**src/rtl/cache_pkg.sv**
```systemverilog
// Shared definitions for the cache lookup stage.
//   WAYS        fixed associativity (4)
//   PLRU_BITS   tree pseudo-LRU bits per set [b0 root, b1 ways0/1, b2 ways2/3]
//   way_oh_t    one-hot way vector
//   plru_t      per-set PLRU tree state
//   Entry layout, LSB up: data, tag, dirty, lru, valid (MSB); helpers below
//   return field offsets and widths from the configuration parameters.
package cache_pkg;

   localparam int unsigned WAYS      = 4;
   localparam int unsigned PLRU_BITS = 3;

   typedef logic [WAYS-1:0]      way_oh_t;
   typedef logic [PLRU_BITS-1:0] plru_t;

   function automatic int unsigned data_bits(input int unsigned line_bytes);
      return line_bytes * 8;
   endfunction

   function automatic int unsigned tag_lsb(input int unsigned line_bytes);
      return data_bits(line_bytes);
   endfunction

   function automatic int unsigned dirty_lsb(input int unsigned line_bytes,
                                             input int unsigned tag_w);
      return tag_lsb(line_bytes) + tag_w;
   endfunction

   function automatic int unsigned lru_lsb(input int unsigned line_bytes,
                                           input int unsigned tag_w,
                                           input int unsigned dirty_w);
      return dirty_lsb(line_bytes, tag_w) + dirty_w;
   endfunction

   function automatic int unsigned valid_lsb(input int unsigned line_bytes,
                                             input int unsigned tag_w,
                                             input int unsigned dirty_w,
                                             input int unsigned lru_w);
      return lru_lsb(line_bytes, tag_w, dirty_w) + lru_w;
   endfunction

   function automatic int unsigned entry_bits(input int unsigned line_bytes,
                                              input int unsigned tag_w,
                                              input int unsigned dirty_w,
                                              input int unsigned lru_w,
                                              input int unsigned valid_w);
      return valid_lsb(line_bytes, tag_w, dirty_w, lru_w) + valid_w;
   endfunction

endpackage

```
**src/rtl/plru_tree4.sv**
```systemverilog
// Combinational 4-way tree pseudo-LRU for one set.
//   cur_state   tree state of the set being touched
//   touch_way   one-hot way to mark most recently used
//   touch_en    apply the touch
//   req_state   tree state of the set being looked up
//   bypass      look up through the freshly updated state (same set touched now)
//   next_state  cur_state after the touch
//   victim      one-hot way the tree currently points at
module plru_tree4
   import cache_pkg::*;
(
   input  plru_t   cur_state,
   input  way_oh_t touch_way,
   input  logic    touch_en,
   input  plru_t   req_state,
   input  logic    bypass,
   output plru_t   next_state,
   output way_oh_t victim
);

   plru_t walk_state;

   // Touch: point every bit on the path away from the touched way.
   always_comb begin
      next_state = cur_state;
      if (touch_en) begin
         case (touch_way)
            4'b0001: begin next_state[0] = 1'b1; next_state[1] = 1'b1; end
            4'b0010: begin next_state[0] = 1'b1; next_state[1] = 1'b0; end
            4'b0100: begin next_state[0] = 1'b0; next_state[2] = 1'b1; end
            4'b1000: begin next_state[0] = 1'b0; next_state[2] = 1'b0; end
            default: next_state = cur_state;
         endcase
      end
   end

   // Victim walk: root picks a half, the half's bit picks the way.
   always_comb begin
      walk_state = bypass ? next_state : req_state;
      victim     = '0;
      if (!walk_state[0]) begin
         victim = walk_state[1] ? 4'b0010 : 4'b0001;
      end else begin
         victim = walk_state[2] ? 4'b1000 : 4'b0100;
      end
   end

endmodule

```
**src/rtl/cache_tag_match.sv**
```systemverilog
// Lookup stage of the 4-way set-associative cache: tag compare against the
// set's entries, registered hit-way / victim one-hots, per-set tree PLRU.
// Optional feature macro: CACHE_TAG_MATCH_STATS_EN adds saturating hit/miss
// counters (o_hit_cnt, o_miss_cnt).
// Ports:
//   i_clk, i_rst_n                 clock, async active-low reset
//   i_req_valid / o_req_ready      request handshake
//   i_req_tag, i_req_index         lookup key
//   i_way_entry                    4 entries of the indexed set, way w at [w*ENTRY_BITS +: ENTRY_BITS]
//   o_rsp_valid / i_rsp_ready      response handshake
//   o_hit, o_way_sel, o_multi_hit  hit status, one-hot hit way (lowest match)
//   o_victim_sel, o_victim_dirty   replacement way and its dirty bit
//   o_index                        registered set index
module cache_tag_match
   import cache_pkg::*;
#(
   parameter int unsigned LINE_SIZE_BYTES = 4,
   parameter int unsigned TAG_BITS        = 18,
   parameter int unsigned INDEX_BITS      = 6,
   parameter int unsigned VALID_BITS      = 1,
   parameter int unsigned LRU_BITS        = 1,
   parameter int unsigned DIRTY_BITS      = 1
)(
   input  logic                                   i_clk,
   input  logic                                   i_rst_n,
   input  logic                                   i_req_valid,
   output logic                                   o_req_ready,
   input  logic [TAG_BITS-1:0]                    i_req_tag,
   input  logic [INDEX_BITS-1:0]                  i_req_index,
   input  logic [WAYS*entry_bits(LINE_SIZE_BYTES, TAG_BITS, DIRTY_BITS,
                                 LRU_BITS, VALID_BITS)-1:0] i_way_entry,
   output logic                                   o_rsp_valid,
   input  logic                                   i_rsp_ready,
   output logic                                   o_hit,
   output logic [WAYS-1:0]                        o_way_sel,
   output logic [WAYS-1:0]                        o_victim_sel,
   output logic                                   o_victim_dirty,
   output logic                                   o_multi_hit,
   output logic [INDEX_BITS-1:0]                  o_index
`ifdef CACHE_TAG_MATCH_STATS_EN
   ,
   output logic [31:0]                            o_hit_cnt,
   output logic [31:0]                            o_miss_cnt
`endif
);

   localparam int unsigned DATA_BITS  = data_bits(LINE_SIZE_BYTES);
   localparam int unsigned TAG_LSB    = tag_lsb(LINE_SIZE_BYTES);
   localparam int unsigned DIRTY_LSB  = dirty_lsb(LINE_SIZE_BYTES, TAG_BITS);
   localparam int unsigned LRU_LSB    = lru_lsb(LINE_SIZE_BYTES, TAG_BITS, DIRTY_BITS);
   localparam int unsigned VALID_LSB  = valid_lsb(LINE_SIZE_BYTES, TAG_BITS, DIRTY_BITS, LRU_BITS);
   localparam int unsigned ENTRY_BITS = entry_bits(LINE_SIZE_BYTES, TAG_BITS, DIRTY_BITS,
                                                   LRU_BITS, VALID_BITS);
   localparam int unsigned SETS       = 1 << INDEX_BITS;

   logic                  accept;
   logic                  rsp_hs;
   logic [ENTRY_BITS-1:0] entry;
   way_oh_t               way_valid;
   way_oh_t               way_dirty;
   way_oh_t               match;
   way_oh_t               hit_way_c;
   way_oh_t               free_way_c;
   way_oh_t               plru_victim;
   way_oh_t               victim_c;
   way_oh_t               touch_way;
   logic                  hit_found;
   logic                  free_found;
   logic                  multi_c;
   logic                  victim_dirty_c;
   logic                  bypass;
   logic                  unused_fields;
   plru_t                 plru_q [SETS];
   plru_t                 plru_next;

   assign o_req_ready = !o_rsp_valid || i_rsp_ready;
   assign accept      = i_req_valid && o_req_ready;
   assign rsp_hs      = o_rsp_valid && i_rsp_ready;

   // Per-way field decode and tag compare; data and lru fields pass through untouched.
   always_comb begin
      entry         = '0;
      way_valid     = '0;
      way_dirty     = '0;
      match         = '0;
      unused_fields = 1'b0;
      for (int w = 0; w < int'(WAYS); w++) begin
         entry         = i_way_entry[w*ENTRY_BITS +: ENTRY_BITS];
         way_valid[w]  = |entry[VALID_LSB +: VALID_BITS];
         way_dirty[w]  = |entry[DIRTY_LSB +: DIRTY_BITS];
         match[w]      = way_valid[w] && (entry[TAG_LSB +: TAG_BITS] == i_req_tag);
         unused_fields = unused_fields ^ (^entry[DATA_BITS-1:0]) ^ (^entry[LRU_LSB +: LRU_BITS]);
      end
   end

   // Lowest matching way and lowest invalid way.
   always_comb begin
      hit_way_c  = '0;
      free_way_c = '0;
      hit_found  = 1'b0;
      free_found = 1'b0;
      for (int w = 0; w < int'(WAYS); w++) begin
         if (match[w] && !hit_found) begin
            hit_way_c[w] = 1'b1;
            hit_found    = 1'b1;
         end
         if (!way_valid[w] && !free_found) begin
            free_way_c[w] = 1'b1;
            free_found    = 1'b1;
         end
      end
   end

   // More than one bit set in match.
   assign multi_c        = |(match & (match - way_oh_t'(1)));
   assign victim_c       = free_found ? free_way_c : plru_victim;
   assign victim_dirty_c = |(victim_c & way_dirty);

   // Update uses the handshaking response; lookup forwards it when the set collides.
   assign touch_way = o_hit ? o_way_sel : o_victim_sel;
   assign bypass    = rsp_hs && (i_req_index == o_index);

   plru_tree4 u_plru (
      .cur_state  (plru_q[o_index]),
      .touch_way  (touch_way),
      .touch_en   (rsp_hs),
      .req_state  (plru_q[i_req_index]),
      .bypass     (bypass),
      .next_state (plru_next),
      .victim     (plru_victim)
   );

   // PLRU state array.
   always_ff @(posedge i_clk or negedge i_rst_n) begin
      if (!i_rst_n) begin
         for (int s = 0; s < int'(SETS); s++) begin
            plru_q[s] <= '0;
         end
      end else if (rsp_hs) begin
         plru_q[o_index] <= plru_next;
      end
   end

   // Response register: loads on accept, holds until the downstream takes it.
   always_ff @(posedge i_clk or negedge i_rst_n) begin
      if (!i_rst_n) begin
         o_rsp_valid    <= 1'b0;
         o_hit          <= 1'b0;
         o_way_sel      <= '0;
         o_victim_sel   <= '0;
         o_victim_dirty <= 1'b0;
         o_multi_hit    <= 1'b0;
         o_index        <= '0;
      end else if (accept) begin
         o_rsp_valid    <= 1'b1;
         o_hit          <= hit_found;
         o_way_sel      <= hit_way_c;
         o_victim_sel   <= victim_c;
         o_victim_dirty <= victim_dirty_c;
         o_multi_hit    <= multi_c;
         o_index        <= i_req_index;
      end else if (rsp_hs) begin
         o_rsp_valid    <= 1'b0;
      end
   end

`ifdef CACHE_TAG_MATCH_STATS_EN
   logic [31:0] hit_cnt_q;
   logic [31:0] miss_cnt_q;

   // Saturating hit/miss counters, counted at response handshake.
   always_ff @(posedge i_clk or negedge i_rst_n) begin
      if (!i_rst_n) begin
         hit_cnt_q  <= '0;
         miss_cnt_q <= '0;
      end else if (rsp_hs) begin
         if (o_hit && (hit_cnt_q != 32'hFFFF_FFFF)) begin
            hit_cnt_q <= hit_cnt_q + 32'd1;
         end
         if (!o_hit && (miss_cnt_q != 32'hFFFF_FFFF)) begin
            miss_cnt_q <= miss_cnt_q + 32'd1;
         end
      end
   end

   assign o_hit_cnt  = hit_cnt_q;
   assign o_miss_cnt = miss_cnt_q;
`endif

endmodule

```
**config.mk**
```make
export PLATFORM = asap7
export DESIGN_NAME = cache_tag_match
export DESIGN_NICKNAME = d
export VERILOG_FILES = /design/src/rtl/cache_pkg.sv /design/src/rtl/plru_tree4.sv /design/src/rtl/cache_tag_match.sv
export SDC_FILE = /design/constraint.sdc
export NUM_CORES = 1
export LEC_CHECK = 0
export BUFFER_PORTS_ARGS = -buffer_cell BUFx2_ASAP7_75t_R
export CORE_ASPECT_RATIO = 2
export CORE_UTILIZATION = 25
export CORNER = BC
export DETAILED_ROUTE_END_ITERATION = 6
export PLACE_DENSITY = 0.53
export SLEW_MARGIN = 20
export SYNTH_ARGS = -nofsm -noshare
export SYNTH_HDL_FRONTEND = slang
export SYNTH_SLANG_ARGS = --single-unit
export TNS_END_PERCENT = 1
```
**constraint.sdc**
```tcl
# times in ps, capacitances in fF
create_clock -name i_clk -period 820 [get_ports i_clk]
set_input_delay 123 -clock i_clk [delete_from_list [all_inputs] [get_ports i_clk]]
set_output_delay 123 -clock i_clk [all_outputs]
set_load 0.5 [all_outputs]
```
==> impl_metrics.ini, run 1 <==
[yosys]
yosysSeqAreaShare = 0.361
ys_types = 43
yosys.area.top_type = DFFASRHQNx1
syn_inst = 1727
synth_area_per_cell_sq_um = 0.128
ys_top_cells_by_area = DFFASRHQNx1 (36%), NAND2x1 (14%), OA211x2 (9.9%)
syn_area_sq_um = 220
synthDominantCellAreaShare = 0.361
ys.warnings.count = 1
ys_ff_latch = 210

[timing]
layout_min_cycle_time_ps = 550
relSlewSlack = 0.192
fin_tns_setup_ps = 0
fin_hold_ws_ps = 42.7
timing.fmax_mhz = 1820
final-setup-viol-count = 0
hold_viol_final = 0
timing.final.ws_setup_ps = 270
final.period_utilization = 0.671
rsz0062_at_grt = no
worstMarginPinSlew_ps = 258
slew_viol_final = 0
clock_skew_ps = 8.64

[critical_path]
r2r_cells = 10
path_class = register to register
worstPathArrival_ps = 608
startpoint = o_index[2]
crit_path_start_kind = register
crit_path_max_fanout = 61
rr_endpoint = plru_q[33]
critPathRequiredTime_ps = 877
r2r_start = o_index[2]
r2r_setup_slack_ps = 270
end_kind = register

[routing]
m3_length_um = 4320
drt_iter0_drc = 421
firstDrtPassIters = 5
topRoutingLayerUsed = M5
drt-m2-wl_um = 2130
finalWirelength_um = 7290
wl_m4_um = 582
drcViolationCount = 0
vias = 17500
wl_per_cell_um = 3.21
vias_per_cell = 7.71
ant_nets = 0

[global_routing]
grt.total_usage = 0.0836
grt_max_degree = 105
grt-ovfl-total = 0
grt_first_pass_wirelength_um = 10100
grt_pass1_vias = 15500

[clock_tree]
cts_setup_buffers = 0
cts_buffers = 12
cts_tree = done
cts-root-buf = BUFx8
clock_latency_ps = 66
post_cts_resized = 0
clockBufferDepth = 3
path_clk_slew_ps = 17
cts.sinks = 210
htreeDepth = 1
cts_hold_buf = 0

[placement]
pre_cts_ws_ps = 253
portBuffers = 126
gp_congestion = 0.603
dpl.hpwl_um = 5170

[min_path]
whs_path_depth = 1
hold_end = o_way_sel[1]
holdCritStartpoint = o_way_sel[1]
hp-class = register to register

[power_and_ir_drop]
peakVddDrop_uv = 1740
power_uw = 1650
powerDensity_nw_per_um2 = 6790
p_leak_uw = 0.136

[outcome]
status = finished, final reports clean

[die]
rows = 155
die_height_um = 44.0
start_util = 0.251
core_sq_um = 877
io_pins = 259
dieArea_sq_um = 1010
die_w_um = 23.0

[layout]
post-route-util = 0.277
nNetsFinal = 2194
area_delta_synth_final_pct = 10.2
final_common_cell = NAND2x1
diodes = 0
drive_above_1_share = 0.351
most-common-layout-cells = NAND2x1 (347), OA21x2 (210), DFFASRHQNx1 (210), TIEHIx1 (210), INVx1 (191)

[job]
cap_viol_max_count = 0
-- cells in the mapped netlist, drive strengths merged --
master	instances
OAI22	5
AOI21	4
AOI22	5
XNOR2	44
AND5	7
AO22	5
OA21	210
AND4	11
OA211	188
OA222	1
TIEHI	1
OR2	19
OAI21	4
AND2	22
DFFASRHQN	210
INV	196
NOR3	2
OA33	4
NAND2	347
XOR2	12
NOR2	34
BUF	135
OR3	44
AO32	4
AO222	9
MAJ	1
AO33	3
AO31	3
OR5	4
OA22	3
AND3	37
OA31	2
AO221	3
AO21	124
OR4	22
AOI221	2
-- per-stage QoR --
stage               instance area (sq um)  instances
global placement                      238       2249
global route                          243       2270
finish                                243       2270
CTS                                   243       2269
floorplan                             230       1936
detailed placement                    238       2249
-- metal layers --
layer / vias to the layer above / track usage
M7: - / 0
M6: 0 / 0
M5: 0 / 0.0238
M4: 90 / 0.0167
M3: 1075 / 0.210
M2: 10200 / 0.147
M1: 6139 / -
-- flip-flops by register name, indices dropped and copies added, names as in the netlist --
signal / count
plru_q: 192
o_index: 6
o_victim_sel: 4
o_way_sel: 4
o_hit: 1
o_multi_hit: 1
o_rsp_valid: 1
o_victim_dirty: 1
-- power breakdown --
part | internal, uW | switching (uW)
sequential | 510 | 109
combinational | 361 | 378
clock | 147 | 143
total | 1020 | 630
-- worst max-delay path: stages, from the launching register on --
cell and delay, ps:
DFFASRHQNx1 47, BUFx3 55, NOR2x2 49, OA211x2 43, OR4x1 33, AO222x2 35
OA31x2 25, NOR2x2 28, INVx1 81, BUFx3 50, OA21x2 29
-- cell type report --
class / count / area, sq um
Tie cell: 210 / 9.19
Inverter: 196 / 8.68
Clock inverter: 3 / 0.262
Sequential cell: 210 / 79.6
Tap cell: 310 / 9.04
Fill cell: 4031 / 634
Clock buffer: 17 / 4.29
Timing Repair Buffer: 139 / 10.8
Multi-Input combinational cell: 1185 / 121
-- how the worst max path moves through the flow --
stage	end	slack (ps)	cells after the start
6_report	plru_q[33]	270	10
5_1_grt	plru_q[129]	274	10
2_1_floorplan	o_victim_dirty	441	11
3_3_place_gp	o_victim_dirty	254	11
4_1_cts	plru_q[129]	301	10
3_5_place_dp	o_victim_dirty	253	11
-- kinds of logic (layout without fill, tap and decap cells) --
kind of cell,count (synthesis),after routing,share of synthesized area
compound gates,579,579,0.285
simple gates,549,549,0.223
buf+inv,331,355,0.0895
flops,210,210,0.361
xor+xnor,56,56,0.0407
fa+ha+maj,1,1,0.000595
other cells,1,210,0.000198
Power figures use the tool's default switching activity.
==> inputs of run 2 (changes only) <==
- clock period: 820 -> 550 ps (I/O delays scaled with it)
==> run 2 against run 1 <==
- first-iteration DRC count is 10% lower
- sequential share of layout area is 0.33 points lower
- sequential power is 49% higher
- critical path depth stayed put
- power is 52% higher
- setup slack worse by 180 ps
- die area stayed put
- core utilization is 0.28 points higher
- count of clock-buffer cells in the layout is 1 higher
- critical path type unchanged
- largest cell class unchanged
- largest power group unchanged
- highest routed layer unchanged
==> impl_metrics.ini, run 2 (same netlist as run 1, synthesis figures left out) <==
[layout]
drive_above_1_share = 0.357
final_common_cell = NAND2x1
reg_top3 = plru_q (192), o_index (6)
area_delta_synth_final_pct = 11.3
most-common-layout-cells = NAND2x1 (347), OA21x2 (210), DFFASRHQNx1 (210), TIEHIx1 (210), INVx1 (191)
fillers = 4026
nNetsFinal = 2215
diodes = 0
largest_reg_flops = 192
regMostFlops = plru_q

[power_and_ir_drop]
powerDensity_nw_per_um2 = 10200
peakVddDrop_uv = 2710
p_leak_uw = 0.138

[global_routing]
grt.total_usage = 0.0845
grt_max_degree = 66
grt_pass1_vias = 15600
grt_first_pass_wirelength_um = 10300
grt-ovfl-total = 0

[die]
start_util = 0.251
dieArea_sq_um = 1010
die_w_um = 23.0
io_pins = 259
core_sq_um = 877
die_height_um = 44.0
rows = 155

[timing]
relSlewSlack = 0.239
fin_tns_setup_ps = 0
hold_viol_final = 0
rsz0062_at_grt = no
final-setup-viol-count = 0
layout_min_cycle_time_ps = 459
timing.fmax_mhz = 2180
worstMarginPinSlew_ps = 244
clock_skew_ps = 9.31
final.period_utilization = 0.834
timing.final.ws_setup_ps = 91.4
slew_viol_final = 0

[routing]
wl_m4_um = 568
vias = 17300
finalWirelength_um = 7310
wl_per_cell_um = 3.19
drt_iter0_drc = 377
drcViolationCount = 0
drt-m2-wl_um = 2140
m3_length_um = 4360
vias_per_cell = 7.57
firstDrtPassIters = 4
ant_nets = 0

[clock_tree]
path_clk_slew_ps = 19
cts_buffers = 12
clockBufferDepth = 3
post_cts_resized = 0
cts_tree = done
cts.sinks = 210
clock_latency_ps = 66
cts_setup_buffers = 0
htreeDepth = 1
cts_hold_buf = 0
cts-root-buf = BUFx8

[critical_path]
end_kind = register
path_class = register to register
crit_path_start_kind = register
crit_path_max_fanout = 52
worstPathArrival_ps = 507
critPathRequiredTime_ps = 599

[outcome]
status = finished, final reports clean

[placement]
dpl.hpwl_um = 5370
portBuffers = 126
gp_congestion = 0.605
pre_cts_ws_ps = 115

[min_path]
hp-class = primary input to async pin

[job]
cap_viol_max_count = 0
run 2: changes by cell type in the layout (fill, tap and decap cells not counted), moves of 2 or more:
| cell | before | now |
|---|---|---|
| BUFx3 | 9 | 28 |
| BUFx6f | 3 | 6 |
| BUFx12 | 1 | 3 |
| BUFx2 | 126 | 124 |
run 2: cell type report:
class,instances,area (sq um),share of cell area
Clock inverter,2,0.452,0.00184
Timing Repair Buffer,160,12.6,0.0512
Multi-Input combinational cell,1185,121,0.493
Inverter,196,8.68,0.0353
Tap cell,310,9.04,0.0368
Clock buffer,18,4.78,0.0195
Sequential cell,210,79.6,0.324
Tie cell,210,9.19,0.0374
run 2: metal layers:
layer / track usage / up-vias / part of all wire
M1: - / 6181 / -
M2: 0.149 / 10000 / 0.29
M3: 0.215 / 1053 / 0.60
M4: 0.0173 / 89 / 0.078
M5: 0.0208 / 0 / 0.034
M6: 0 / 0 / 0
M7: 0 / - / 0
run 2: where the power goes:
group | total [uW] | switching, uW | internal (uW)
sequential | 923 | 164 | 760
combinational | 1110 | 567 | 546
clock | 466 | 218 | 248
run 2: metrics by stage:
stage,instance area [sq um],hold WS [ps],instances,util,total power (uW)
2_1_floorplan,230,38.6,1936,-,1860
3_3_place_gp,240,43.1,2271,0.274,2030
3_5_place_dp,240,43.4,2271,0.274,2040
4_1_cts,245,34.0,2291,0.280,2500
5_1_grt,245,31.6,2291,0.280,2570
6_report,245,32.6,2291,0.280,2500
run 2: path summary, 6_finish.rpt:
path                              start            to  slack [ps]  cells past startpoint
min reg2reg                o_way_sel[1]  o_way_sel[1]          43                      1
max                          o_index[0]   plru_q[179]          91                     10
max reg2reg                  o_index[0]   plru_q[179]          91                     10
min in group i_clk         o_way_sel[1]  o_way_sel[1]          43                      1
min                             i_rst_n   plru_q[125]          33                      1
max in group asynchronous       i_rst_n    plru_q[83]         383                      2
run 2: worst max-delay path, stage by stage, from the launching register on:
cell and delay, ps:
DFFASRHQNx1 80, BUFx6f 34, NAND2x1 22, OA211x2 22, OA211x2 25, OR4x1 25, NOR2x1 17, AO22x1 30
NAND2x1 75, BUFx3 40, OA21x2 24
